**src/rtl/drum_voice_mixer.sv**
```systemverilog
// Polyphonic drum playback: one address counter per voice, ROM data mixed
// into a single saturated offset-binary sample on every sample_tick.
module drum_voice_mixer #(
   parameter int NUM_VOICES  = 5,
   parameter int ADDR_W      = 12,
   parameter int SAMPLE_W    = 8,
   parameter int ROM_LATENCY = 1
) (
   input  logic                           clk,
   input  logic                           rst_n,
   input  logic                           sample_tick,
   input  logic [NUM_VOICES-1:0]          trig,
   input  logic [NUM_VOICES-1:0]          mute,
   input  logic [NUM_VOICES*ADDR_W-1:0]   voice_len,
   output logic [NUM_VOICES*ADDR_W-1:0]   rom_addr,
   input  logic [NUM_VOICES*SAMPLE_W-1:0] rom_data,
   output logic [NUM_VOICES-1:0]          active,
   output logic [SAMPLE_W-1:0]            mix_out,
   output logic                           mix_valid
);

   localparam int MIX_W = SAMPLE_W + $clog2(NUM_VOICES) + 1;
   localparam logic [SAMPLE_W-1:0] MID = {1'b1, {(SAMPLE_W-1){1'b0}}};
   localparam logic signed [MIX_W-1:0] MAX_S = MIX_W'(2**(SAMPLE_W-1) - 1);
   localparam logic signed [MIX_W-1:0] MIN_S = MIX_W'(-(2**(SAMPLE_W-1)));

   typedef enum logic {IDLE, PLAY} voice_state_t;

   voice_state_t      r_state    [NUM_VOICES];
   voice_state_t      w_state_nxt[NUM_VOICES];
   logic [ADDR_W-1:0] r_addr     [NUM_VOICES];
   logic [ADDR_W-1:0] w_addr_nxt [NUM_VOICES];
   logic [ADDR_W-1:0] r_len      [NUM_VOICES];
   logic [ADDR_W-1:0] w_len_nxt  [NUM_VOICES];

   logic [ROM_LATENCY-1:0] r_tick_dly;
   logic [NUM_VOICES-1:0]  r_mask_dly [ROM_LATENCY];

   logic signed [SAMPLE_W:0]  w_s;
   logic signed [MIX_W-1:0]   w_sum;
   logic [SAMPLE_W-1:0]       w_mix;

   // NOTE: every comb output gets a default first so no latch is inferred.
   always_comb begin
      for (int i = 0; i < NUM_VOICES; i++) begin
         w_state_nxt[i] = r_state[i];
         w_addr_nxt[i]  = r_addr[i];
         w_len_nxt[i]   = r_len[i];
         case (r_state[i])
            IDLE: begin
               if (trig[i]) begin
                  w_state_nxt[i] = PLAY;
                  w_addr_nxt[i]  = '0;
                  w_len_nxt[i]   = voice_len[i*ADDR_W +: ADDR_W];
               end
            end
            PLAY: begin
               // A trigger outranks a tick landing in the same cycle.
               if (trig[i]) begin
                  w_addr_nxt[i] = '0;
                  w_len_nxt[i]  = voice_len[i*ADDR_W +: ADDR_W];
               end else if (sample_tick) begin
                  if (r_addr[i] == r_len[i]) begin
                     w_state_nxt[i] = IDLE;
                     w_addr_nxt[i]  = '0;
                  end else begin
                     w_addr_nxt[i] = r_addr[i] + 1'b1;
                  end
               end
            end
            default: w_state_nxt[i] = IDLE;
         endcase
      end
   end

   // NOTE: sequential state uses non-blocking assignments only.
   always_ff @(posedge clk or negedge rst_n) begin
      if (!rst_n) begin
         for (int i = 0; i < NUM_VOICES; i++) begin
            r_state[i] <= IDLE;
            r_addr[i]  <= '0;
            r_len[i]   <= '0;
         end
      end else begin
         for (int i = 0; i < NUM_VOICES; i++) begin
            r_state[i] <= w_state_nxt[i];
            r_addr[i]  <= w_addr_nxt[i];
            r_len[i]   <= w_len_nxt[i];
         end
      end
   end

   for (genvar g = 0; g < NUM_VOICES; g++) begin : g_voice_out
      assign rom_addr[g*ADDR_W +: ADDR_W] = r_addr[g];
      assign active[g]                    = (r_state[g] == PLAY);
   end

   // Tick and contributing mask travel alongside the ROM read latency.
   always_ff @(posedge clk or negedge rst_n) begin
      if (!rst_n) begin
         r_tick_dly <= '0;
         for (int k = 0; k < ROM_LATENCY; k++) r_mask_dly[k] <= '0;
      end else begin
         r_tick_dly[0] <= sample_tick;
         r_mask_dly[0] <= active & ~mute;
         for (int k = 1; k < ROM_LATENCY; k++) begin
            r_tick_dly[k] <= r_tick_dly[k-1];
            r_mask_dly[k] <= r_mask_dly[k-1];
         end
      end
   end

   always_comb begin
      w_s   = '0;
      w_sum = '0;
      for (int i = 0; i < NUM_VOICES; i++) begin
         w_s = $signed({1'b0, rom_data[i*SAMPLE_W +: SAMPLE_W]}) - $signed({1'b0, MID});
         if (r_mask_dly[ROM_LATENCY-1][i])
            w_sum = w_sum + {{(MIX_W-SAMPLE_W-1){w_s[SAMPLE_W]}}, w_s};
      end
      if (w_sum > MAX_S)      w_mix = '1;
      else if (w_sum < MIN_S) w_mix = '0;
      else                    w_mix = w_sum[SAMPLE_W-1:0] + MID;
   end

   always_ff @(posedge clk or negedge rst_n) begin
      if (!rst_n) begin
         mix_out   <= MID;
         mix_valid <= 1'b0;
      end else begin
         mix_valid <= r_tick_dly[ROM_LATENCY-1];
         if (r_tick_dly[ROM_LATENCY-1]) mix_out <= w_mix;
      end
   end

endmodule

```
**config.mk**
```make
export PLATFORM = ihp-sg13g2
export DESIGN_NAME = drum_voice_mixer
export DESIGN_NICKNAME = d
export VERILOG_FILES = /design/src/rtl/drum_voice_mixer.sv
export SDC_FILE = /design/constraint.sdc
export NUM_CORES = 1
export LEC_CHECK = 0
export BUFFER_PORTS_ARGS = -buffer_cell sg13g2_buf_4
export CORE_UTILIZATION = 45
export CTS_BUF_LIST = sg13g2_buf_8 sg13g2_buf_16
export CTS_CLUSTER_DIAMETER = 50
export DETAILED_ROUTE_END_ITERATION = 12
export PLACE_DENSITY = 0.69
export SLEW_MARGIN = 10
export SYNTH_ARGS = -nofsm -noshare
export SYNTH_HDL_FRONTEND = slang
export SYNTH_SLANG_ARGS = --single-unit
```
**constraint.sdc**
```tcl
create_clock -name clk -period 3.1 [get_ports clk]
set_clock_uncertainty 0.15 [all_clocks]
set_input_delay 0.155 -clock clk [delete_from_list [all_inputs] [get_ports clk]]
set_output_delay 0.155 -clock clk [all_outputs]
set_load 0.02 [all_outputs]
```
---- After elaboration in Yosys (flattened, before gate mapping) ----
Index checks and enable logic that the tools add are counted.
cells by class
  order comparisons ....................... 2
  $add $sub $neg .......................... 15
  bitwise gates (word level) .............. 7
  equality and inequality tests ........... 15
  reduce and logical (&&, ||, !) cells .... 5
  muxes and demuxes ....................... 62
operators by type and width
  operator                                                                          count
  12-bit 2-to-1 mux                                                                 30
  12-bit case mux with 2 select lines                                               5
  12-bit by 1-bit adder with 12-bit output, second input constant                   5
  12-bit == test                                                                    5
  12-bit adder                                                                      4
  8-bit by 8-bit subtractor with 9-bit output, second input constant                5
  1-bit 2-to-1 mux                                                                  20
  8-bit 2-to-1 mux                                                                  2
  3-bit != test, second input constant                                              5
  12-bit by 8-bit greater-than comparator with 1-bit output, second input constant  1
  12-bit by 8-bit less-than comparator with 1-bit output, second input constant     1
  2-bit != test, second input constant                                              5
  1-bit case mux with 2 select lines                                                5
  2-bit AND reduction                                                               5
  8-bit adder, second input constant                                                1
  5-bit AND                                                                         1
  1-bit inverter                                                                    5
  5-bit inverter                                                                    1
storage, ports and cells
  register bits after elaboration ......... 140
  bits of input ports ..................... 113
  logic and storage cells ................. 125

---- Longest topological paths before layout ----
Gate-level depths: netlist of the first run.
  depth after elaboration ................. 13
  gate-level depth with buffers ........... 24
  gate-level depth less buffers ........... 16

---- Worst setup path before layout of the first run ----
Ideal clock, no wire load.
  kind .................................... in2reg
  from .................................... input port rom_data[0]
  to ...................................... register mix_out[6]
  data arrival time ....................... 2770 ps
  path buffers ............................ 7
  setup slack ............................. 42 ps
  library setup time ...................... 138 ps
  stages on the path ...................... 23
  cell sequence ........................... buf_8 -> and2_1 -> buf_4 -> mux2_1 -> a221oi_1 -> buf_2 -> and3_1 -> or3_1 -> buf_2 -> nand3_1 -> a221oi_1 -> buf_2 -> nor2_2 -> a221oi_1 -> nand4_1 -> nand4_1 -> buf_2 -> mux2_2 -> xor2_1 -> a221oi_1 -> o21ai_1 -> buf_4 -> a221oi_1
between the ends
  cells in the longest elaborated chain, start to end .. 13
  elaborated cells on any way between the ends .. 15
RTL lines
  what                                                                                          RTL line  source
  start, declared                                                                               16        input logic [NUM_VOICES*SAMPLE_W-1:0] rom_data,
  8-bit by 8-bit subtractor with 9-bit output (*)                                               117       w_s = $signed({1'b0, rom_data[i*SAMPLE_W +: SAMPLE_W]}) - $signed({1'b0, MID});
  12-bit 2-to-1 mux (*)                                                                         118       if (r_mask_dly[ROM_LATENCY-1][i])
  12-bit adder                                                                                  119       w_sum = w_sum + {{(MIX_W-SAMPLE_W-1){w_s[SAMPLE_W]}}, w_s};
  12-bit 2-to-1 mux (*)                                                                         118
  12-bit adder                                                                                  119
  12-bit 2-to-1 mux (*)                                                                         118
  12-bit adder                                                                                  119
  12-bit 2-to-1 mux (*)                                                                         118
  12-bit adder                                                                                  119
  12-bit 2-to-1 mux (*)                                                                         118
  12-bit by 8-bit less-than comparator with 1-bit output / 8-bit adder (equally long branches)  122, 123
  8-bit 2-to-1 mux                                                                              122       else if (w_sum < MIN_S) w_mix = '0;
  8-bit 2-to-1 mux (*)                                                                          121       if (w_sum > MAX_S) w_mix = '1;
  end signal, assigned                                                                          132       if (r_tick_dly[ROM_LATENCY-1]) mix_out <= w_mix;
  end, declared                                                                                 18        output logic [SAMPLE_W-1:0] mix_out,
Every way passes the cells marked *; elsewhere a longest branch is shown, timed or not.
A chain may end at the register's enable or synchronous reset.

---- Worst setup path after layout of the first run ----
  from .................................... register r_mask_dly[0] (netlist bit)
  to ...................................... register mix_out[1]
between the ends
  cells in the longest elaborated chain, start to end .. 12
  elaborated cells on any way between the ends .. 14
RTL lines
  what                                                                                          RTL line  source
  start, declared                                                                               37        logic [NUM_VOICES-1:0] r_mask_dly [ROM_LATENCY];
  start signal, assigned by index                                                               108       r_mask_dly[k] <= r_mask_dly[k-1];
  12-bit 2-to-1 mux (*)                                                                         118
  12-bit adder                                                                                  119
  12-bit 2-to-1 mux (*)                                                                         118
  12-bit adder                                                                                  119
  12-bit 2-to-1 mux (*)                                                                         118
  12-bit adder                                                                                  119
  12-bit 2-to-1 mux (*)                                                                         118
  12-bit adder                                                                                  119
  12-bit 2-to-1 mux (*)                                                                         118
  12-bit by 8-bit less-than comparator with 1-bit output / 8-bit adder (equally long branches)  122, 123
  8-bit 2-to-1 mux                                                                              122
  8-bit 2-to-1 mux (*)                                                                          121
Marks and branches as above.

==> impl_summary.txt, run 1 <==
----------------------------------------------------
[Power]
  Max rail drop VDD ... 3.48 mV
  Sequential power share ... 44.4%
  Net Sw Frac ... 21.4%
  Net Sw Power ... 1.29 mW
  Share of total power in the clock network ... 36.6%
  Lkg Pwr ... 1100 nW
  Internal power contribution ... 4.74 mW
  Part of the power in combinational logic ... 19.0%
  Ratio of total power to cell area ... 254 nW/um^2
  Total power of the final layout ... 6.03 mW

[Timing]
  Final Slew Violations ... 0
  FMAX ... 321 MHz
  Total setup violations reported at the end of the flow ... 7
  Pins over their fanout limit ... 1
  Final hold violation count ... 0
  Fin crit share ... 100%
  Worst path setup slack after routing ... -13.5 ps
  Measured slew at the worst slew-check pin ... 357 ps
  Worst-case headroom to the max-slew limit ... 85.8%
  Unrepaired setup endpoints after global routing ... yes
  Shortest period the worst path allows ... 3110 ps

[Synth]
  Post-synthesis area per instance ... 14.8 sq um
  Cell types occupying the most area after synthesis ... sg13g2_dfrbpq_1 39%, sg13g2_mux2_1 8.0%, sg13g2_xor2_1 5.9%
  Post-synthesis instance total ... 1189
  Mapped cell area ... 17600 sq um
  Share of the yosys chip area belonging to registers ... 38.9%
  Synthesized flop and latch total ... 140
  Dominant cell by count in the synthesized netlist ... sg13g2_dfrbpq_1
  Portion of synthesized cell area occupied by the leading cell type ... 38.9%
  Most area-hungry cell type in the Yosys netlist ... sg13g2_dfrbpq_1
  Post-synth cell types ... 38
  Post-synthesis net count ... 1302
  Commonest cells in the synthesized netlist ... 140 x sg13g2_dfrbpq_1, 112 x sg13g2_o21ai_1, 110 x sg13g2_nand2_1, 104 x sg13g2_nor2_1, 78 x sg13g2_mux2_1
  Post-synth top flop ... sg13g2_dfrbpq_1
  Synth warn ... 1

[Global routing]
  First-pass GRT wire length ... 64600 um
  Grt total ovfl ... 0
  Aggregate global-route resource usage ... 9.94%
  Number of antenna violations at the first check in global routing ... 0
  Pin count of the biggest net entering global routing ... 17
  Vias in the first global route ... 9662

[Detailed routing]
  Metal4 routed wirelength ... 1450 um
  DRC violation count after routing ... 0
  Wire length on Metal2 ... 22500 um
  Detailed-routing iteration count for the pre-antenna-repair pass ... 5
  Iteration-0 DRC count of the detailed router ... 688
  Highest routed metal layer ... Metal4
  Vias per Instance ... 6.03
  Detailed-route via count ... 9668
  Average detailed-routed wire length per instance ... 25.8 um
  Wire length on Metal3 ... 17400 um
  Total Wirelength ... 41300 um
  Post-route ant nets ... 0

[Floorplanning]
  Initial Util ... 46.4%
  Vert. Die Dim ... 233 um
  IO Count ... 187
  Die Wd ... 233 um
  Number of placement rows ... 51
  Die outline area ... 54300 sq um
  Number of tap instances ... 0
  Core ar. ... 38000 sq um

[Place]
  Post-detailed-placement half-perimeter wirelength ... 30000 um
  Pre-CTS WS ... -193 ps
  Routability cong. ... 0.555
  PortBufs ... 186

[Worst setup path]
  Required time at the endpoint of the critical path ... 3160 ps
  Crit. End Element ... flop
  Classification of the worst setup path ... flop to flop
  Worst setup SP type ... flop
  Arrival time at the worst endpoint ... 3180 ps
  Critical Path Fanout Max ... 7

[Final layout]
  Area of the multi-input gates ... 9490 sq um
  Final standard cell utilization of the core ... 62.6%
  Proportion of layout cells with a drive suffix above 1 ... 17.3%
  Synthesis-to-finish area growth ... 35.0%
  Storage element area ... 6860 sq um
  # fillers ... 1876
  Nets ... 1706
  N_diodes ... 0

[Clock network]
  CTS H-tree depth ... 5
  Num CTS Buffers ... 49
  Root buffer cell ... sg13g2_buf_8
  Clock Pin Slew Worst Setup and Hold Paths ... 30 ps
  Number of sinks on the clock net ... 140
  Worst skew pair latency ... 370 ps
  TritonCTS clock tree ... done
  Buffer levels on the longest clock path ... 3

[Run status]
  Run status ... finished, violations left
  Violations in the final reports ... fanout limit, setup timing

[Flow run]
  Max-cap check violation count ... 0

[Hold path]
  Hold crit path type ... primary input to flop

----------------------------------------------------
## final cells by class
cell class | instances | share of cell area, %
clock buffers | 49 | 6.32
clock inverters | 12 | 0.274
inverters | 52 | 1.19
multi-input cells | 888 | 39.9
flip-flops and latches | 140 | 28.8
repair buffers | 462 | 23.5
## kinds of logic (layout without fill, tap and decap cells)
group | count (synthesis) | after routing | synth area share, %
buf+inv | 161 | 575 | 7.37
flops | 140 | 140 | 38.9
xor+xnor | 99 | 99 | 8.15
mux | 79 | 79 | 8.14
compound gates | 244 | 244 | 14.1
simple gates | 466 | 466 | 23.3
## power groups by stage
stage	combinational (mW)	clock, mW	sequential, mW
floorplan	0.641	0	2.70
global placement	1.02	0	2.69
detailed placement	1.04	0	2.69
CTS	1.13	2.21	2.67
global route	1.25	2.32	2.69
finish	1.15	2.21	2.68
## layout by cell type (no fill, tap or decap), types with 2 or more instances in the layout
| cell | instances |
|---|---|
| sg13g2_and4_1 | 7 |
| sg13g2_a21oi_1 | 68 |
| sg13g2_nor2_1 | 104 |
| sg13g2_or4_1 | 3 |
| sg13g2_and2_1 | 31 |
| sg13g2_a22oi_1 | 10 |
| sg13g2_nand2_1 | 110 |
| sg13g2_or3_1 | 5 |
| sg13g2_nand3b_1 | 5 |
| sg13g2_nor4_1 | 33 |
| sg13g2_dfrbpq_1 | 138 |
| sg13g2_buf_2 | 23 |
| sg13g2_nand4_1 | 20 |
| sg13g2_mux2_1 | 78 |
| sg13g2_a21o_1 | 19 |
| sg13g2_buf_1 | 162 |
| sg13g2_nand3_1 | 51 |
| sg13g2_nor2b_1 | 13 |
| sg13g2_xor2_1 | 72 |
| sg13g2_nor3_1 | 33 |
| sg13g2_and3_1 | 11 |
| sg13g2_a221oi_1 | 31 |
| sg13g2_buf_4 | 187 |
| sg13g2_inv_1 | 64 |
| sg13g2_o21ai_1 | 112 |
| sg13g2_nand2b_1 | 14 |
| sg13g2_xnor2_1 | 27 |
| sg13g2_nand2_2 | 2 |
| sg13g2_nor4_2 | 3 |
| sg13g2_a21oi_2 | 4 |
| sg13g2_buf_16 | 16 |
| sg13g2_buf_8 | 36 |
| sg13g2_or2_1 | 17 |
| sg13g2_dlygate4sd3_1 | 87 |
| sg13g2_dfrbpq_2 | 2 |
## critical path: stages, from the launching register on
cell	delay (ps)
sg13g2_dfrbpq_2	210
sg13g2_nor2b_1	80
sg13g2_mux2_1	110
sg13g2_a221oi_1	190
sg13g2_buf_2	140
sg13g2_and3_1	130
sg13g2_or3_1	110
sg13g2_nand3_1	130
sg13g2_a221oi_1	220
sg13g2_buf_1	170
sg13g2_nor4_1	90
sg13g2_nor4_1	190
sg13g2_nand3_1	120
sg13g2_buf_4	110
sg13g2_nand2b_1	80
sg13g2_mux2_1	140
sg13g2_xnor2_1	140
sg13g2_a21o_1	110
sg13g2_o21ai_1	60
sg13g2_buf_2	120
sg13g2_a221oi_1	130
## through the flow
| step | cell area (sq um) | std cells | hold slack [ps] | setup TNS [ps] |
|---|---|---|---|---|
| 3_5_place_dp | 20700 | 1445 | 115 | -1340 |
| 2_1_floorplan | 17600 | 1189 | 37.2 | 0 |
| 5_1_grt | 23800 | 1603 | 44.3 | -2800 |
| 6_report | 23800 | 1603 | 40.6 | -53.3 |
| 4_1_cts | 23800 | 1602 | 16.4 | 0 |
| 3_3_place_gp | 20700 | 1445 | 113 | -882 |
## state kept, by name (all words and copies together), names as in the netlist
name and cells:
r_len 60, r_mask_dly 5, active 5, mix_out 8, rom_addr 60, r_tick_dly 1
mix_valid 1
## timing repair
action                                  4_1_cts  5_1_grt
pin swaps                                     5        9
resized for setup                             2        4
setup buffers                                 9        1
gates cloned                                  0        0
endpoints found under the setup margin        8        8
endpoints found under the hold margin        84        0
hold buffers                                 87        0
## metal layers
layer	vias up	GRT usage [%]
Metal1	5044	-
Metal2	4376	25.8
Metal3	248	14.9
Metal4	0	0.264
Metal5	-	0
## worst paths after layout
path,slack [ps],endpoint,startpoint,cells after the start
hold / removal,40,mix_out[4],rom_data[36],6
min in group asynchronous,220,r_len[2],rst_n,2
setup / recovery,-10,mix_out[1],r_mask_dly[0],20
hold reg to reg,110,mix_valid,r_tick_dly,0
setup reg to reg,-10,mix_out[1],r_mask_dly[0],20
max in group asynchronous,1750,r_len[38],rst_n,5
Power figures use the tool's default switching activity.
==> inputs of run 2 (changes only) <==
CORE_ASPECT_RATIO = 1.4   (was unset)
==> run 2 against run 1 <==
Net effect: the flow still finishes with violations (fanout limit, setup timing); global-route usage increased by 0.28 points; critical endpoint is now mix_out[0]; non-clock buffer count increased by 5; critical path type unchanged; cell count increased by 0.31%; fmax decreased by 1.3%; count of clock-buffer cells in the layout unchanged; first-iteration DRC count increased by 3.1%.
==> impl_summary.txt, run 2 (synthesis results as in run 1) <==
----------------------------------------------------
[Timing]
  Final hold violation count ... 0
  Measured slew at the worst slew-check pin ... 349 ps
  Setup tns final ... -351 ps
  Fin crit share ... 102%
  Total setup violations reported at the end of the flow ... 8
  Pins over their fanout limit ... 1
  FMAX ... 317 MHz
  Worst path setup slack after routing ... -53.6 ps
  Shortest period the worst path allows ... 3150 ps
  Unrepaired setup endpoints after global routing ... yes
  Final Slew Violations ... 0
  Worst-case headroom to the max-slew limit ... 86.1%

[Worst setup path]
  CP max-delay cell ... sg13g2_a221oi_1
  Critical Path Fanout Max ... 8
  Count of buffer and inverter cells on the critical path ... 7
  Arrival time at the worst endpoint ... 3230 ps
  Maximum single-stage delay on the critical path ... 240 ps
  CP cell instances ... nand2_2 > xor2_1 > buf_2 > buf_1 > nand3_1 > a21o_1 > nand4_1 > buf_2 > xor2_1 > a221oi_1 > buf_2 > a21oi_1 > a21oi_2 > a221oi_1 > a221oi_1 > buf_2 > a21oi_2 > o21ai_1 > buf_1 > a21oi_2 > a221oi_1 > buf_2 > a221oi_1
  Worst setup SP type ... flop
  Classification of the worst setup path ... flop to flop
  Cell family contributing the most delay on the critical path ... compound AO/OA/AOI/OAI gates
  Crit. End Element ... flop
  Required time at the endpoint of the critical path ... 3180 ps

[Detailed routing]
  DRC violation count after routing ... 0
  Iteration-0 DRC count of the detailed router ... 709
  Metal4 routed wirelength ... 2110 um
  Post-route ant nets ... 0
  Wire length on Metal3 ... 16100 um
  Vias per Instance ... 6.11
  Total Wirelength ... 41900 um
  Average detailed-routed wire length per instance ... 26.1 um
  Detailed-routing iteration count for the pre-antenna-repair pass ... 4
  Detailed-route via count ... 9820
  Wire length on Metal2 ... 23700 um

[Place]
  Total cell area at the placement stage ... 20600 sq um
  Inst Count DP ... 1434
  PortBufs ... 186
  Post-detailed-placement half-perimeter wirelength ... 30400 um
  Routability cong. ... 0.546

[Final layout]
  Proportion of layout cells with a drive suffix above 1 ... 18.0%
  Most common library cell in the layout ignoring fill and taps ... sg13g2_buf_4
  Synthesis-to-finish area growth ... 35.6%
  N_diodes ... 0
  Nets ... 1711
  Final Cell Area ... 23900 sq um
  Final standard cell utilization of the core ... 62.2%
  # fillers ... 1895
  Non-filler cells, final ... 1608
  Top library cells by usage in the layout, fill and taps aside ... 190 x sg13g2_buf_4, 160 x sg13g2_buf_1, 138 x sg13g2_dfrbpq_1

[Power]
  Lkg Pwr ... 1120 nW
  Max rail drop VDD ... 4.23 mV
  Ratio of total power to cell area ... 253 nW/um^2
  Total power of the final layout ... 6.06 mW

[Run status]
  Violations in the final reports ... fanout limit, setup timing
  Run status ... finished, violations left

[Global routing]
  Grt total ovfl ... 0
  Aggregate global-route resource usage ... 10.2%
  First-pass GRT wire length ... 65100 um
  Pin count of the biggest net entering global routing ... 17
  Vias in the first global route ... 9556
  Number of antenna violations at the first check in global routing ... 0

[Floorplanning]
  Die Wd ... 202 um
  Number of placement rows ... 61
  Core ar. ... 38400 sq um
  Vert. Die Dim ... 269 um
  Initial Util ... 45.9%
  IO Count ... 187
  Number of tap instances ... 0
  Die outline area ... 54500 sq um

[Clock network]
  Worst skew pair latency ... 370 ps
  Clock Pin Slew Worst Setup and Hold Paths ... 20 ps
  Num CTS Buffers ... 49
  TritonCTS clock tree ... done
  CTS H-tree depth ... 5
  Buffer levels on the longest clock path ... 3
  Number of sinks on the clock net ... 140
  Root buffer cell ... sg13g2_buf_8

[Flow run]
  Max-cap check violation count ... 0

[Hold path]
  Hold crit path type ... primary input to flop

----------------------------------------------------
run 2: changes by cell type in the layout (fill, tap and decap cells not counted), moves of 3 or more:
cell | before | now
sg13g2_buf_4 | 187 | 190
sg13g2_dlygate4sd3_1 | 87 | 91
sg13g2_nand2_1 | 110 | 107
sg13g2_nand2_2 | 2 | 5
run 2: power by group:
group / switching, mW / total [mW] / internal, mW
Clock: 0.672 / 2.21 / 1.54
Sequential: 0.0769 / 2.67 / 2.60
Combinational: 0.557 / 1.17 / 0.615
run 2: timing repair:
action / CTS / global route
endpoints found under the hold margin: 88 / 0
pin swaps: 13 / 26
setup endpoints to repair: 8 / 8
gates resized for setup: 7 / 14
setup buffers: 8 / 16
hold buffers: 91 / 0
run 2: metrics by stage:
stage | worst slack (ps) | hold WS [ps]
after floorplan | 41.7 | 37.2
after global placement | -17.4 | 111
after detailed placement | -134 | 109
after CTS | 3.80 | 10.9
after global routing | -293 | 44.9
final | -53.6 | 34.1
run 2: metal layers:
metal | share of wire, % | GRT usage, %
Metal4 | 5.0 | 0.408
Metal5 | 0.0072 | 0
Metal3 | 38 | 13.6
Metal2 | 57 | 28.7
run 2: worst paths after layout:
path,slack [ps],cells after the start,endpoint,startpoint
hold / removal,30,6,mix_out[5],rom_data[37]
hold reg to reg,110,0,mix_valid,r_tick_dly
min in group asynchronous,230,2,rom_addr[54],rst_n
setup reg to reg,-50,23,mix_out[0],r_mask_dly[1]
max in group asynchronous,1840,5,r_len[51],rst_n
setup / recovery,-50,23,mix_out[0],r_mask_dly[1]
run 2: final cells by class:
cell class / instances / area (sq um) / area share (%)
Timing Repair Buffer: 467 / 5660 / 23.7
Clock buffer: 49 / 1500 / 6.29
Sequential cell: 140 / 6860 / 28.7
Multi-Input combinational cell: 888 / 9530 / 39.9
Inverter: 52 / 287 / 1.20
Clock inverter: 12 / 65.3 / 0.273
run 2: worst min-delay path: stages:
cell and delay [ps]:
sg13g2_buf_4 60, sg13g2_xnor2_1 60, sg13g2_nand2_1 50, sg13g2_xor2_1 60, sg13g2_nor2_1 60, sg13g2_a221oi_1 70
==> inputs of run 3 (changes only) <==
CELL_PAD_IN_SITES_DETAIL_PLACEMENT = 0   (was unset)
CELL_PAD_IN_SITES_GLOBAL_PLACEMENT = 1   (was unset)
CORE_UTILIZATION = 41   (was 45)
CTS_CLUSTER_DIAMETER = 60   (was 50)
PLACE_DENSITY = unset   (was 0.69)
PLACE_DENSITY_LB_ADDON = 0.1   (was unset)
==> run 3 against run 2 <==
Net effect: the flow still finishes with violations (fanout limit, setup timing); sequential power about the same; cell count is 1.9% higher; critical path type unchanged; die area is 8.2% higher; critical path depth rose by 1; first-iteration DRC count is 27% lower; core utilization is 4.9 points lower; sequential cell count stayed put; register-to-register slack gained 20 ps; cell area up 1.3%; global-route usage is 1.1 points lower; critical endpoint is now mix_out[1]; total power is 0.27% higher; count of clock-buffer cells in the layout unchanged.
==> impl_summary.txt, run 3 (synthesis results as in run 1) <==
----------------------------------------------------
[Worst setup path]
  Setup slack, reg-to-reg ... -40 ps
  Endpoint of the worst register-to-register path ... mix_out[1]
  Crit path top cell by count ... sg13g2_a221oi_1
  CP max-delay cell ... sg13g2_dfrbpq_2
  Critical R2R Launch ... r_mask_dly[0]
  Required time at the endpoint of the critical path ... 3180 ps
  CP cell instances ... nor2b_1 > mux2_1 > a221oi_1 > buf_2 > and3_1 > or3_1 > buf_1 > buf_1 > and3_1 > a221oi_1 > buf_1 > nor3_1 > a221oi_1 > buf_2 > o21ai_1 > nand4_1 > buf_4 > mux2_2 > xnor2_1 > buf_1 > and2_1 > a221oi_1 > buf_2 > a221oi_1
  Classification of the worst setup path ... flop to flop
  Crit. End Element ... flop
  Maximum single-stage delay on the critical path ... 210 ps
  Cell depth of the worst flop-to-flop path ... 24
  Worst setup SP type ... flop
  Critical Path Fanout Max ... 7
  Cell family contributing the most delay on the critical path ... simple AND/OR/NAND/NOR gates
  Count of buffer and inverter cells on the critical path ... 8
  Arrival time at the worst endpoint ... 3220 ps

[Timing]
  Unrepaired setup endpoints after global routing ... yes
  FMAX ... 319 MHz
  Worst-case headroom to the max-slew limit ... 85.0%
  Worst path setup slack after routing ... -37.9 ps
  Final Slew Violations ... 0
  Shortest period the worst path allows ... 3140 ps
  Final hold violation count ... 0
  Pins over their fanout limit ... 1
  Smallest hold slack ... 23.6 ps
  Fin crit share ... 101%
  Total setup violations reported at the end of the flow ... 8
  Measured slew at the worst slew-check pin ... 376 ps

[Place]
  PortBufs ... 186
  Total cell area at the placement stage ... 20800 sq um
  Post-detailed-placement half-perimeter wirelength ... 31500 um
  Routability cong. ... 0.514

[Power]
  Max rail drop VDD ... 6.23 mV
  Lkg Pwr ... 1310 nW
  Ratio of total power to cell area ... 251 nW/um^2
  Total power of the final layout ... 6.08 mW

[Global routing]
  Vias in the first global route ... 9464
  Number of antenna violations at the first check in global routing ... 0
  Grt total ovfl ... 0
  First-pass GRT wire length ... 62900 um
  Pin count of the biggest net entering global routing ... 17
  Aggregate global-route resource usage ... 9.08%

[Clock network]
  Buffer levels on the longest clock path ... 3
  Clock Pin Slew Worst Setup and Hold Paths ... 20 ps
  Worst skew pair latency ... 370 ps
  TritonCTS clock tree ... done
  Num CTS Buffers ... 49
  CTS H-tree depth ... 5
  Number of sinks on the clock net ... 140
  Root buffer cell ... sg13g2_buf_8

[Floorplanning]
  Die Wd ... 210 um
  Core ar. ... 42300 sq um
  Die outline area ... 59000 sq um
  Vert. Die Dim ... 280 um
  Initial Util ... 41.7%
  Number of placement rows ... 64
  Number of tap instances ... 0
  IO Count ... 187

[Hold path]
  Hold path cells ... 4
  Hold crit path type ... primary input to flop
  Hold Crit Start ... trig[4]
  Hold worst-path end ... rom_addr[54]

[Final layout]
  Final standard cell utilization of the core ... 57.3%
  Synthesis-to-finish area growth ... 37.4%
  Proportion of layout cells with a drive suffix above 1 ... 18.7%
  Nets ... 1741
  Most common library cell in the layout ignoring fill and taps ... sg13g2_buf_4
  Final Cell Area ... 24200 sq um
  N_diodes ... 0
  Top library cells by usage in the layout, fill and taps aside ... 192 x sg13g2_buf_4, 181 x sg13g2_buf_1, 138 x sg13g2_dfrbpq_1

[Run status]
  Violations in the final reports ... fanout limit, setup timing
  Run status ... finished, violations left

[Detailed routing]
  Post-route ant nets ... 0
  Metal4 routed wirelength ... 1190 um
  Total Wirelength ... 40300 um
  Iteration-0 DRC count of the detailed router ... 515
  Highest routed metal layer ... Metal5
  Wire length on Metal3 ... 14800 um
  Average detailed-routed wire length per instance ... 24.6 um
  Detailed-route via count ... 9490
  Wire length on Metal2 ... 24300 um
  Vias per Instance ... 5.79
  Detailed-routing iteration count for the pre-antenna-repair pass ... 5
  DRC violation count after routing ... 0

[Flow run]
  Max-cap check violation count ... 0

----------------------------------------------------
-- run 3: cell count changes in the layout (fill, tap and decap cells not counted), sizes merged --
cell         delta
dlygate4sd3     -5
buf            +35
-- run 3: how the worst max path moves through the flow --
stage,start,endpoint,cells after the start
after global routing,r_mask_dly[0],mix_out[1],22
after floorplan,rom_data[0],mix_out[6],23
after detailed placement,rom_data[8],mix_out[3],23
final,r_mask_dly[0],mix_out[1],24
after CTS,r_mask_dly[0],mix_out[1],20
after global placement,rom_data[8],mix_out[0],20
-- run 3: final cells by class --
type / count / area (sq um)
multi-input cells: 888 / 9550
clock inverters: 12 / 65.3
flip-flops and latches: 140 / 6860
inverters: 52 / 287
repair buffers: 497 / 5960
clock buffers: 49 / 1500
fillers: 2330 / 18000
-- run 3: tightest hold or removal path, cell delays in order --
cell and delay, ps:
sg13g2_buf_4 70, sg13g2_a21oi_1 110, sg13g2_o21ai_1 120, sg13g2_o21ai_1 40
-- run 3: power by group --
| part | internal [mW] | total [mW] | switching, mW |
|---|---|---|---|
| logic | 0.641 | 1.20 | 0.561 |
| clock network | 1.54 | 2.20 | 0.658 |
| registers | 2.60 | 2.67 | 0.0764 |
-- run 3: through the flow --
step                      setup TNS, ps  worst slack, ps  std cells
after floorplan                       0             41.7       1189
after global placement            -1960             -263       1457
after detailed placement          -2480             -346       1457
after CTS                             0            0.386       1621
after global routing              -2420             -314       1638
final                              -242            -37.9       1638
-- run 3: layer usage --
layer	up-vias	track usage, %
Metal1	5124	-
Metal2	4218	25.9
Metal3	146	11.7
Metal4	2	0.566
Metal5	-	0
-- run 3: repair_timing --
item / in CTS / in global routing
endpoints found under the setup margin: 8 / 8
pin swaps: 18 / 37
hold buffers: 86 / 0
gates resized for setup: 12 / 16
setup buffers: 18 / 17
endpoints found under the hold margin: 79 / 0
